File: config.mk
export PLATFORM = ihp-sg13g2
export DESIGN_NAME = eleven_bit_down_timer
export DESIGN_NICKNAME = d
export VERILOG_FILES = /design/src/rtl/eleven_bit_down_timer_pkg.sv /design/src/rtl/eleven_bit_down_timer_timer_prescaler.sv /design/src/rtl/eleven_bit_down_timer.sv
export SDC_FILE = /design/constraint.sdc
export NUM_CORES = 1
export LEC_CHECK = 0
export BUFFER_PORTS_ARGS = -buffer_cell sg13g2_buf_2
export CORE_MARGIN = 22
export CORE_UTILIZATION = 46
export DETAILED_ROUTE_END_ITERATION = 8
export HOLD_SLACK_MARGIN = 0.12
export PLACE_DENSITY = 0.71
export SYNTH_ARGS = -nofsm -noshare
export SYNTH_HDL_FRONTEND = slang
export SYNTH_SLANG_ARGS = --single-unit
File: constraint.sdc
create_clock -name Clock -period 1.4 [get_ports Clock]
set_clock_uncertainty 0.2 [all_clocks]
set_input_delay 0.28 -clock Clock [delete_from_list [all_inputs] [get_ports Clock]]
set_output_delay 0.28 -clock Clock [all_outputs]
set_load 0.01 [all_outputs]
File: src/rtl/eleven_bit_down_timer_pkg.sv
// Shared types and constants for the eleven_bit_down_timer and its prescaler.
package eleven_bit_down_timer_pkg;

  typedef enum logic [1:0] {
    IDLE    = 2'd0,
    RUN     = 2'd1,
    EXPIRED = 2'd2
  } state_t;

  localparam int DEFAULT_WIDTH = 11;
  localparam int PRESCALE_W    = 16;

endpackage

File: src/rtl/eleven_bit_down_timer_timer_prescaler.sv
// Enable-qualified modulo-PRESCALE counter with synchronous clear.
// Emits a single-cycle tick on the last enabled cycle of each period.
module timer_prescaler
  import eleven_bit_down_timer_pkg::*;
#(
  parameter int PRESCALE = 1
) (
  input  logic clock,
  input  logic reset,
  input  logic clear,
  input  logic enable,
  output logic tick
);

  localparam logic [PRESCALE_W-1:0] LAST = PRESCALE_W'(PRESCALE - 1);

  logic [PRESCALE_W-1:0] cnt;

  assign tick = enable && (cnt == LAST);

  // NOTE: non-blocking assignments so every flop samples pre-edge values.
  always_ff @(posedge clock) begin
    if (reset || clear) begin
      cnt <= '0;
    end else if (enable) begin
      cnt <= tick ? '0 : cnt + PRESCALE_W'(1);
    end
  end

endmodule

File: src/rtl/eleven_bit_down_timer.sv
// Loadable countdown timer with prescaler, pause, abort and restart.
// Optional auto-reload on terminal count: define DOWN_TIMER_AUTORELOAD_EN.
module eleven_bit_down_timer
  import eleven_bit_down_timer_pkg::*;
#(
  parameter int WIDTH    = DEFAULT_WIDTH,
  parameter int PRESCALE = 1
) (
  input  logic             Clock,
  input  logic             Reset,
  input  logic             Load,
  input  logic [WIDTH-1:0] LoadValue,
  input  logic             Enable,
  input  logic             Abort,
  output logic [WIDTH-1:0] Count,
  output logic             Busy,
  output logic             Done,
  output logic             Expired
);

  state_t state;
  logic   tick;
  logic   run_en;
  logic   presc_clear;

`ifdef DOWN_TIMER_AUTORELOAD_EN
  logic [WIDTH-1:0] reload;
`endif

  assign run_en      = (state == RUN) && Enable;
  assign presc_clear = Load || Abort;

  timer_prescaler #(
    .PRESCALE (PRESCALE)
  ) u_prescaler (
    .clock  (Clock),
    .reset  (Reset),
    .clear  (presc_clear),
    .enable (run_en),
    .tick   (tick)
  );

  always_ff @(posedge Clock) begin
    if (Reset) begin
      state   <= IDLE;
      Count   <= '0;
      Busy    <= 1'b0;
      Done    <= 1'b0;
      Expired <= 1'b0;
`ifdef DOWN_TIMER_AUTORELOAD_EN
      reload  <= '0;
`endif
    end else begin
      Done <= 1'b0;
      if (Abort) begin
        state   <= IDLE;
        Count   <= '0;
        Busy    <= 1'b0;
        Expired <= 1'b0;
      end else if (Load) begin
        // A tick coinciding with Load is dropped: the new value wins.
        if (LoadValue != '0) begin
          state   <= RUN;
          Count   <= LoadValue;
          Busy    <= 1'b1;
          Expired <= 1'b0;
`ifdef DOWN_TIMER_AUTORELOAD_EN
          reload  <= LoadValue;
`endif
        end else begin
          state   <= EXPIRED;
          Count   <= '0;
          Done    <= 1'b1;
          Busy    <= 1'b0;
          Expired <= 1'b1;
        end
      end else if ((state == RUN) && tick) begin
        if (Count > WIDTH'(1)) begin
          Count <= Count - WIDTH'(1);
        end else begin
`ifdef DOWN_TIMER_AUTORELOAD_EN
          Count <= reload;
          Done  <= 1'b1;
`else
          state   <= EXPIRED;
          Count   <= '0;
          Done    <= 1'b1;
          Busy    <= 1'b0;
          Expired <= 1'b1;
`endif
        end
      end
    end
  end

endmodule

==> flow_summary.json, run 1 <==
{
  "status": "completed",
  "ys_ff_latch": 30,
  "grt_pass1_wl_mm": 10.1,
  "timing.final.crit_period_ns": 1.38,
  "critPathKind": "input port to flip-flop",
  "synthesis.instances": 192,
  "powerDensity_mw_per_mm2": 417,
  "clock_latency_ns": 0.22,
  "seq_area_frac_synth_pct": 47.6,
  "cts_sinks": 30,
  "tritoncts": "done",
  "setup_viol": 0,
  "die_x_um": 126,
  "wirelength_mm": 6.38,
  "synth_top_cell_area_share_pct": 47.6,
  "overflow": 0,
  "cts-root-buf": "buf_4",
  "min_path_type": "flip-flop to flip-flop",
  "nNetsFinal": 335,
  "crit_required_ns": 1.31,
  "final_cell_area_mm2": 0.00433,
  "grt_pass1_vias": 1660,
  "drive_above_1_share_pct": 21.0,
  "ios": 30,
  "tapCellCount": 0,
  "ant_nets": 0,
  "ys_top_cells_by_area": "dfrbpq_1 (48%), nor2_1 (6.8%), xor2_1 (5.2%)",
  "p_leak_nw": 154,
  "routabilityCongestion": 0.514,
  "synth.cell_area_mm2": 0.00309,
  "grt_max_degree": 9,
  "drtIter0Drc": 95,
  "rr_worst_depth": 6,
  "core_area_mm2": 0.00648,
  "worstSetupStartpointType": "input port",
  "ys_warn_count": 1,
  "vias": 1732,
  "drcViolationCount": 0,
  "mostFrequentLayoutCells": "buf_1 (40), buf_2 (35), tiehi (30)",
  "avgSynthCellArea_um2": 16.1,
  "clk_pin_slew_ns": 0.04,
  "antenna_found_initial": 0,
  "yosysTopAreaCell": "dfrbpq_1",
  "path_max_fanout": 3,
  "diodes": 0,
  "first_pass_iters": 4,
  "vdd_drop_max_mv": 2.56,
  "via_per_inst": 5.43,
  "die_y_um": 126,
  "rsz0062_at_grt": "yes",
  "start_util_pct": 47.7,
  "slew_headroom_pct": 89.2,
  "max_freq_mhz": 723,
  "min_path_cells": 2,
  "syn2layout_area_growth_pct": 40.3,
  "place_ws_ns": -0.0841,
  "final_util_pct": 66.9,
  "finalWorstSetupSlack_ns": 0.0171,
  "cap_violations": 0,
  "worst_pin_slew_ns": 0.270,
  "postPlaceCellArea_mm2": 0.00385,
  "portBuffers": 29,
  "final_common_cell": "buf_1",
  "worstPathArrival_ns": 1.29,
  "synth_cell_types": 30,
  "htree_num_levels": 3,
  "rows": 21,
  "cts_buffer_depth": 2,
  "num-fill-cells": 345,
  "crit_path_end_kind": "flip-flop",
  "grt_usage_pct": 5.74,
  "drv_fanout": 0,
  "dieArea_mm2": 0.0159,
  "place_hpwl_mm": 4.81,
  "slew_viol_final": 0,
  "avgRoutedWirePerCell_um": 20.0,
  "finalHoldViolCount": 0,
  "numCtsBuffers": 9,
  "fin_crit_sh_pct": 98.8,
  "power.total_mw": 1.81
}
-- synthesized netlist by cell type (all sizes together) --
cell type   n
dfrbpq     30
nor2       29
nand2      19
xor2       11
o21ai      10
a21oi       9
nand3       9
nand4       9
nor4        8
and2        7
buf         7
nor3        7
a22oi       6
and3        5
inv         4
nand3b      4
xnor2       4
mux2        3
a21o        2
and4        2
or4         2
a221oi      1
nand2b      1
nor2b       1
or2         1
tiehi       1
-- worst max-delay path: stages --
cell and delay, ns:
dlygate4sd3_1 0.36, buf_2 0.09, or2_1 0.12, buf_1 0.08
nor2_2 0.10, buf_2 0.11, and2_1 0.09, a21o_1 0.07
-- layout make-up --
cell class,count,area (um^2),area share [%]
clock inverter,2,10.9,0.251
timing repair buffer,94,924,21.3
inverter,4,21.8,0.502
clock buffer,9,131,3.01
tie,30,218,5.02
sequential,30,1480,34.1
multi-input combinational,150,1550,35.8
-- final timing paths --
kind / startpoint / end / slack [ns]
max: Abort / Count[0] / 0.02
min: Count[10] / Count[10] / 0.12
min reg2reg: Count[10] / Count[10] / 0.12
max reg2reg: u_prescaler.cnt[13] / Count[8] / 0.03
-- sequential cells by signal (all words and copies together), names as in the netlist --
register,cells
Count,11
Done,1
Expired,1
state,1
u_prescaler.cnt,16
-- metrics by stage --
step	instances	TNS, ns	hold slack, ns
after floorplan	221	0	0.0869
after global placement	287	-0.408	0.106
after detailed placement	287	-0.708	0.116
after CTS	311	0	0.126
after global routing	319	-0.0612	0.131
final	319	0	0.123
-- power breakdown --
group	internal (mW)	total [mW]	switching (mW)
Combinational	0.0876	0.184	0.0959
Sequential	1.18	1.18	0.00743
Clock	0.238	0.439	0.201
-- per-layer routing --
metal / global-route usage [%] / part of all wire (%) / wire length (um)
Metal3: 8.02 / 41 / 2640
Metal5: 0 / 0 / 0
Metal2: 16.0 / 55 / 3540
Metal4: 0 / 3.2 / 204
-- kinds of logic (layout without fill, tap and decap cells) --
group	count (synthesis)	after routing	synth area share, %
simple gates	104	104	31.3
flops	30	30	47.6
compound gates	28	28	8.98
xor+xnor	15	15	7.05
buf+inv	11	109	3.11
mux	3	3	1.76
other cells	1	30	0.235
-- what timing repair did --
action	4_1_cts	5_1_grt
endpoints found under the hold margin	10	0
setup endpoints to repair	0	25
hold buffers	13	0
gates resized for setup	0	21
setup buffers	0	11
No activity file was read; power rests on OpenSTA's default activity.
==> run 2, diff against run 1 <==
--- a/config.mk
+++ b/config.mk
@@ -11,6 +11,7 @@
 export DETAILED_ROUTE_END_ITERATION = 8
 export HOLD_SLACK_MARGIN = 0.12
 export PLACE_DENSITY = 0.71
+export RECOVER_POWER = 100
 export SYNTH_ARGS = -nofsm -noshare
 export SYNTH_HDL_FRONTEND = slang
 export SYNTH_SLANG_ARGS = --single-unit
==> flow_summary.json, run 2 (synthesis results as in run 1) <==
{
  "die_y_um": 126,
  "fin_crit_sh_pct": 99.2,
  "min-delay-start": "Count[10]",
  "first_pass_iters": 4,
  "worstPathArrival_ns": 1.29,
  "vdd_drop_max_mv": 2.56,
  "avgRoutedWirePerCell_um": 19.9,
  "drcViolationCount": 0,
  "clk_pin_slew_ns": 0.04,
  "via_per_inst": 5.40,
  "grt_pass1_wl_mm": 10.1,
  "reg_top3": "u_prescaler.cnt x16, Count x11",
  "powerDensity_mw_per_mm2": 420,
  "rr_startpoint": "u_prescaler.cnt[13]",
  "seqPwrFrac_pct": 65.6,
  "dieArea_mm2": 0.0159,
  "syn2layout_area_growth_pct": 38.9,
  "clock_latency_ns": 0.22,
  "ios": 30,
  "crit_required_ns": 1.30,
  "timing.final.crit_period_ns": 1.39,
  "reg2reg_slack_ns": 0.03,
  "die_x_um": 126,
  "regMostFlops": "u_prescaler.cnt",
  "min_path_type": "flip-flop to flip-flop",
  "final_cell_area_mm2": 0.00429,
  "worstSetupStartpointType": "input port",
  "crit_path_cell_trace": "dlygate4sd3_1, buf_2, or2_1, buf_1, nor2_2, buf_2, and2_1, a21o_1",
  "final_common_cell": "buf_1",
  "grt_pass1_vias": 1660,
  "place_hpwl_mm": 4.81,
  "holdWs_ns": 0.126,
  "place_ws_ns": -0.0841,
  "placed_cells": 287,
  "p_int_mw": 1.50,
  "stdcell_count": 319,
  "cap_violations": 0,
  "tritoncts": "done",
  "cts_sinks": 30,
  "diodes": 0,
  "setup_viol": 0,
  "worst_pin_slew_ns": 0.270,
  "grt_usage_pct": 5.74,
  "drive_above_1_share_pct": 16.6,
  "critPathKind": "input port to flip-flop",
  "finalHoldViolCount": 0,
  "start_util_pct": 47.7,
  "cts_buffer_depth": 2,
  "htree_num_levels": 3,
  "vias": 1722,
  "status": "completed",
  "rr_worst_depth": 6,
  "postPlaceCellArea_mm2": 0.00385,
  "max_stage_delay_ns": 0.36,
  "numCtsBuffers": 9,
  "power.total_mw": 1.80,
  "core_area_mm2": 0.00648,
  "slew_headroom_pct": 89.3,
  "r2r-end": "Count[8]",
  "drv_fanout": 0,
  "crit_path_end_kind": "flip-flop",
  "clkPwrFrac_pct": 24.4,
  "drtIter0Drc": 86,
  "critPathTopFamily": "buffers and inverters",
  "cts-root-buf": "buf_4",
  "nNetsFinal": 335,
  "rsz0062_at_grt": "yes",
  "critPathBufInv": 4,
  "finalWorstSetupSlack_ns": 0.0116,
  "crit_slowest_cell": "dlygate4sd3_1",
  "antenna_found_initial": 0,
  "overflow": 0,
  "power_frac_comb_pct": 10.0,
  "min_path_cells": 2,
  "ant_nets": 0,
  "slew_viol_final": 0,
  "mostFrequentLayoutCells": "buf_1 (53), tiehi (30), dfrbpq_1 (26), nor2_1 (26), buf_2 (23)",
  "rows": 21,
  "wirelength_mm": 6.36,
  "grt_max_degree": 9,
  "max_freq_mhz": 720,
  "largest_reg_flops": 16,
  "min_to": "Count[10]",
  "routabilityCongestion": 0.514,
  "p_sw_share_pct": 16.9,
  "path_max_fanout": 5,
  "portBuffers": 29,
  "p_sw_mw": 0.305,
  "cp_common_cell": "buf_2",
  "tapCellCount": 0,
  "p_leak_nw": 155
}
==> run 2: layout make-up <==
class / instances / area [um^2]
Sequential cell: 30 / 1480
Timing Repair Buffer: 94 / 885
Tie cell: 30 / 218
Fill cell: 350 / 2180
Clock buffer: 9 / 131
Multi-Input combinational cell: 150 / 1550
Clock inverter: 2 / 10.9
Inverter: 4 / 21.8
==> run 2: worst min-delay path, cell delays in order, from the launching register on <==
cell and delay [ns]:
dfrbpq_1 0.19, nand2_1 0.04, o21ai_1 0.06
==> run 2: how the worst max path moves through the flow <==
stage                                  start             endpoint  cells after the start
after detailed placement              Enable  u_prescaler.cnt[14]                      8
after CTS                 u_prescaler.cnt[0]             Count[8]                      6
after global placement          LoadValue[7]              Expired                      8
final                                  Abort             Count[4]                      8
after floorplan                       Enable             Count[0]                      7
after global routing      u_prescaler.cnt[3]             Count[8]                      6
==> run 2: per-layer routing <==
metal	track usage [%]	vias to the layer above	wire length [um]
Metal1	-	930	-
Metal2	16.0	762	3590
Metal4	0	0	145
Metal5	0	-	0
Metal3	8.02	30	2620
==> run 2: metrics by stage <==
stage          util, %  setup TNS, ns
6_report          66.3              0
4_1_cts           64.9              0
2_1_floorplan        -              0
3_3_place_gp      59.4         -0.408
3_5_place_dp      59.4         -0.708
5_1_grt           66.3         -0.206
==> run 2: power by group through the flow <==
stage	clock network (mW)	registers, mW	logic [mW]
finish	0.440	1.18	0.179
global route	0.478	1.18	0.196
CTS	0.450	1.18	0.167
detailed placement	0	1.20	0.145
global placement	0	1.20	0.143
floorplan	0	1.20	0.0841
==> run 2: repair_timing <==
action                                  in CTS  in global routing
hold buffers                                13                  0
setup buffers                                0                 11
endpoints found under the setup margin       0                 25
resized for setup                            0                 21
endpoints found under the hold margin       10                  0
==> run 3, diff against run 2 <==
--- a/config.mk
+++ b/config.mk
@@ -6,11 +6,14 @@
 export NUM_CORES = 1
 export LEC_CHECK = 0
 export BUFFER_PORTS_ARGS = -buffer_cell sg13g2_buf_2
+export CELL_PAD_IN_SITES_DETAIL_PLACEMENT = 1
+export CELL_PAD_IN_SITES_GLOBAL_PLACEMENT = 2
+export CORE_ASPECT_RATIO = 2
 export CORE_MARGIN = 22
-export CORE_UTILIZATION = 46
+export CORE_UTILIZATION = 33
 export DETAILED_ROUTE_END_ITERATION = 8
 export HOLD_SLACK_MARGIN = 0.12
-export PLACE_DENSITY = 0.71
+export PLACE_DENSITY_LB_ADDON = 0.1
 export RECOVER_POWER = 100
 export SYNTH_ARGS = -nofsm -noshare
 export SYNTH_HDL_FRONTEND = slang
==> flow_summary.json, run 3 (synthesis results as in run 1) <==
{
  "worstPathArrival_ns": 1.30,
  "crit_slowest_cell": "dlygate4sd3_1",
  "slew_viol_final": 0,
  "clk_pin_slew_ns": 0.04,
  "rsz0062_at_grt": "yes",
  "mostFrequentLayoutCells": "buf_1 (58), tiehi (30), nor2_1 (29), buf_2 (29), dfrbpq_1 (28)",
  "tapCellCount": 0,
  "worst_pin_slew_ns": 0.225,
  "routed.top_layer": "Metal4",
  "slew_headroom_pct": 91.0,
  "portBuffers": 29,
  "core_area_mm2": 0.00928,
  "final_common_cell": "buf_1",
  "status": "completed",
  "cp-startpoint": "Abort",
  "min_path_type": "flip-flop to flip-flop",
  "largest_reg_flops": 16,
  "diodes": 0,
  "cts_sinks": 30,
  "vdd_drop_max_mv": 4.23,
  "avgRoutedWirePerCell_um": 23.8,
  "final_cell_area_mm2": 0.00434,
  "numCtsBuffers": 9,
  "grt_pass1_wl_mm": 11.8,
  "metal2_length_mm": 4.94,
  "crit_path_end_kind": "flip-flop",
  "max_stage_delay_ns": 0.40,
  "critPathTopFamily": "buffers and inverters",
  "overflow": 0,
  "stdcell_count": 326,
  "p_leak_nw": 291,
  "postPlaceCellArea_mm2": 0.00397,
  "nNetsFinal": 342,
  "wirelength_mm": 7.77,
  "regMostFlops": "u_prescaler.cnt",
  "ant_nets": 0,
  "min-delay-start": "Count[7]",
  "critPathKind": "input port to flip-flop",
  "rr_startpoint": "u_prescaler.cnt[0]",
  "multi_input_area_mm2": 0.00156,
  "critPathBufInv": 3,
  "cp_common_cell": "dlygate4sd3_1",
  "seqCellArea_mm2": 0.00147,
  "fin_crit_sh_pct": 99.2,
  "cts_buffer_depth": 2,
  "die_x_um": 112,
  "max_freq_mhz": 720,
  "antenna_found_initial": 0,
  "setup_viol": 0,
  "routabilityCongestion": 0.479,
  "final_util_pct": 46.8,
  "cts-root-buf": "buf_4",
  "drv_fanout": 0,
  "drive_above_1_share_pct": 17.2,
  "drtIter0Drc": 98,
  "num-fill-cells": 708,
  "tritoncts": "done",
  "reg_top3": "u_prescaler.cnt x16, Count x11",
  "rows": 36,
  "drcViolationCount": 0,
  "htree_num_levels": 3,
  "crit_required_ns": 1.31,
  "via_per_inst": 5.42,
  "die_y_um": 181,
  "syn2layout_area_growth_pct": 40.5,
  "start_util_pct": 33.3,
  "finalHoldViolCount": 0,
  "placed_cells": 302,
  "place_hpwl_mm": 6.28,
  "crit_path_cell_trace": "buf_2, dlygate4sd3_1, or2_1, dlygate4sd3_1, a21oi_2",
  "grt_max_degree": 9,
  "path_max_fanout": 3,
  "powerDensity_mw_per_mm2": 422,
  "vias": 1767,
  "dieArea_mm2": 0.0203,
  "grt_pass1_vias": 1797,
  "ios": 30,
  "cap_violations": 0,
  "worstSetupStartpointType": "input port",
  "clock_latency_ns": 0.23,
  "dr_wl_metal4_um": 280,
  "first_pass_iters": 4,
  "grt_usage_pct": 5.55,
  "route.metal3.wl_mm": 2.55,
  "timing.final.crit_period_ns": 1.39
}
==> run 3: changes by cell type in the layout (fill, tap and decap cells not counted), moves of 2 or more <==
cell,before,now
buf_4,13,11
buf_2,23,29
buf_1,53,58
nor2_1,26,29
dlygate4sd3_1,12,10
nor4_1,7,5
dfrbpq_2,4,2
nor2_2,3,0
nor4_2,1,3
dfrbpq_1,26,28
==> run 3: stage by stage <==
step | power, mW | hold WS, ns | setup TNS [ns] | worst slack [ns]
final | 1.83 | 0.127 | 0 | 0.0108
after global routing | 1.90 | 0.132 | -0.333 | -0.0521
after CTS | 1.84 | 0.124 | 0 | 0.0120
after detailed placement | 1.36 | 0.117 | -0.731 | -0.0888
after global placement | 1.36 | 0.103 | -0.664 | -0.0770
after floorplan | 1.28 | 0.0869 | 0 | 0.0112
==> run 3: where the power goes <==
group	total [mW]	internal (mW)	switching (mW)
Clock	0.460	0.239	0.221
Sequential	1.18	1.17	0.00763
Combinational	0.187	0.0866	0.101
==> run 3: per-layer routing <==
metal   vias to the layer above  track usage, %
Metal4                        0           0.186
Metal1                      943               -
Metal2                      787            16.9
Metal3                       37            6.39
Metal5                        -               0
==> run 3: worst paths after layout <==
kind | slack (ns) | depth (start not counted) | end
max reg2reg | 0.05 | 6 | Count[4]
min reg2reg | 0.13 | 2 | Count[7]
max | 0.01 | 5 | state[0]
min | 0.13 | 2 | Count[7]
==> run 3: final cells by class <==
cell class | count | area share, %
clock inverters | 2 | 0.251
flip-flops and latches | 30 | 33.9
multi-input cells | 150 | 36.0
inverters | 4 | 0.502
repair buffers | 101 | 21.3
tie cells | 30 | 5.02
clock buffers | 9 | 3.01
==> run 3: repair_timing <==
action | in CTS | in global routing
setup buffers | 0 | 3
endpoints found under the hold margin | 9 | 0
pin swaps | 1 | 12
endpoints found under the setup margin | 1 | 20
hold buffers | 10 | 0
resized for setup | 0 | 15
==> run 3: worst min-delay path, stage by stage (launching register included) <==
cell and delay, ns:
dfrbpq_1 0.19, nand2_1 0.05, o21ai_1 0.05
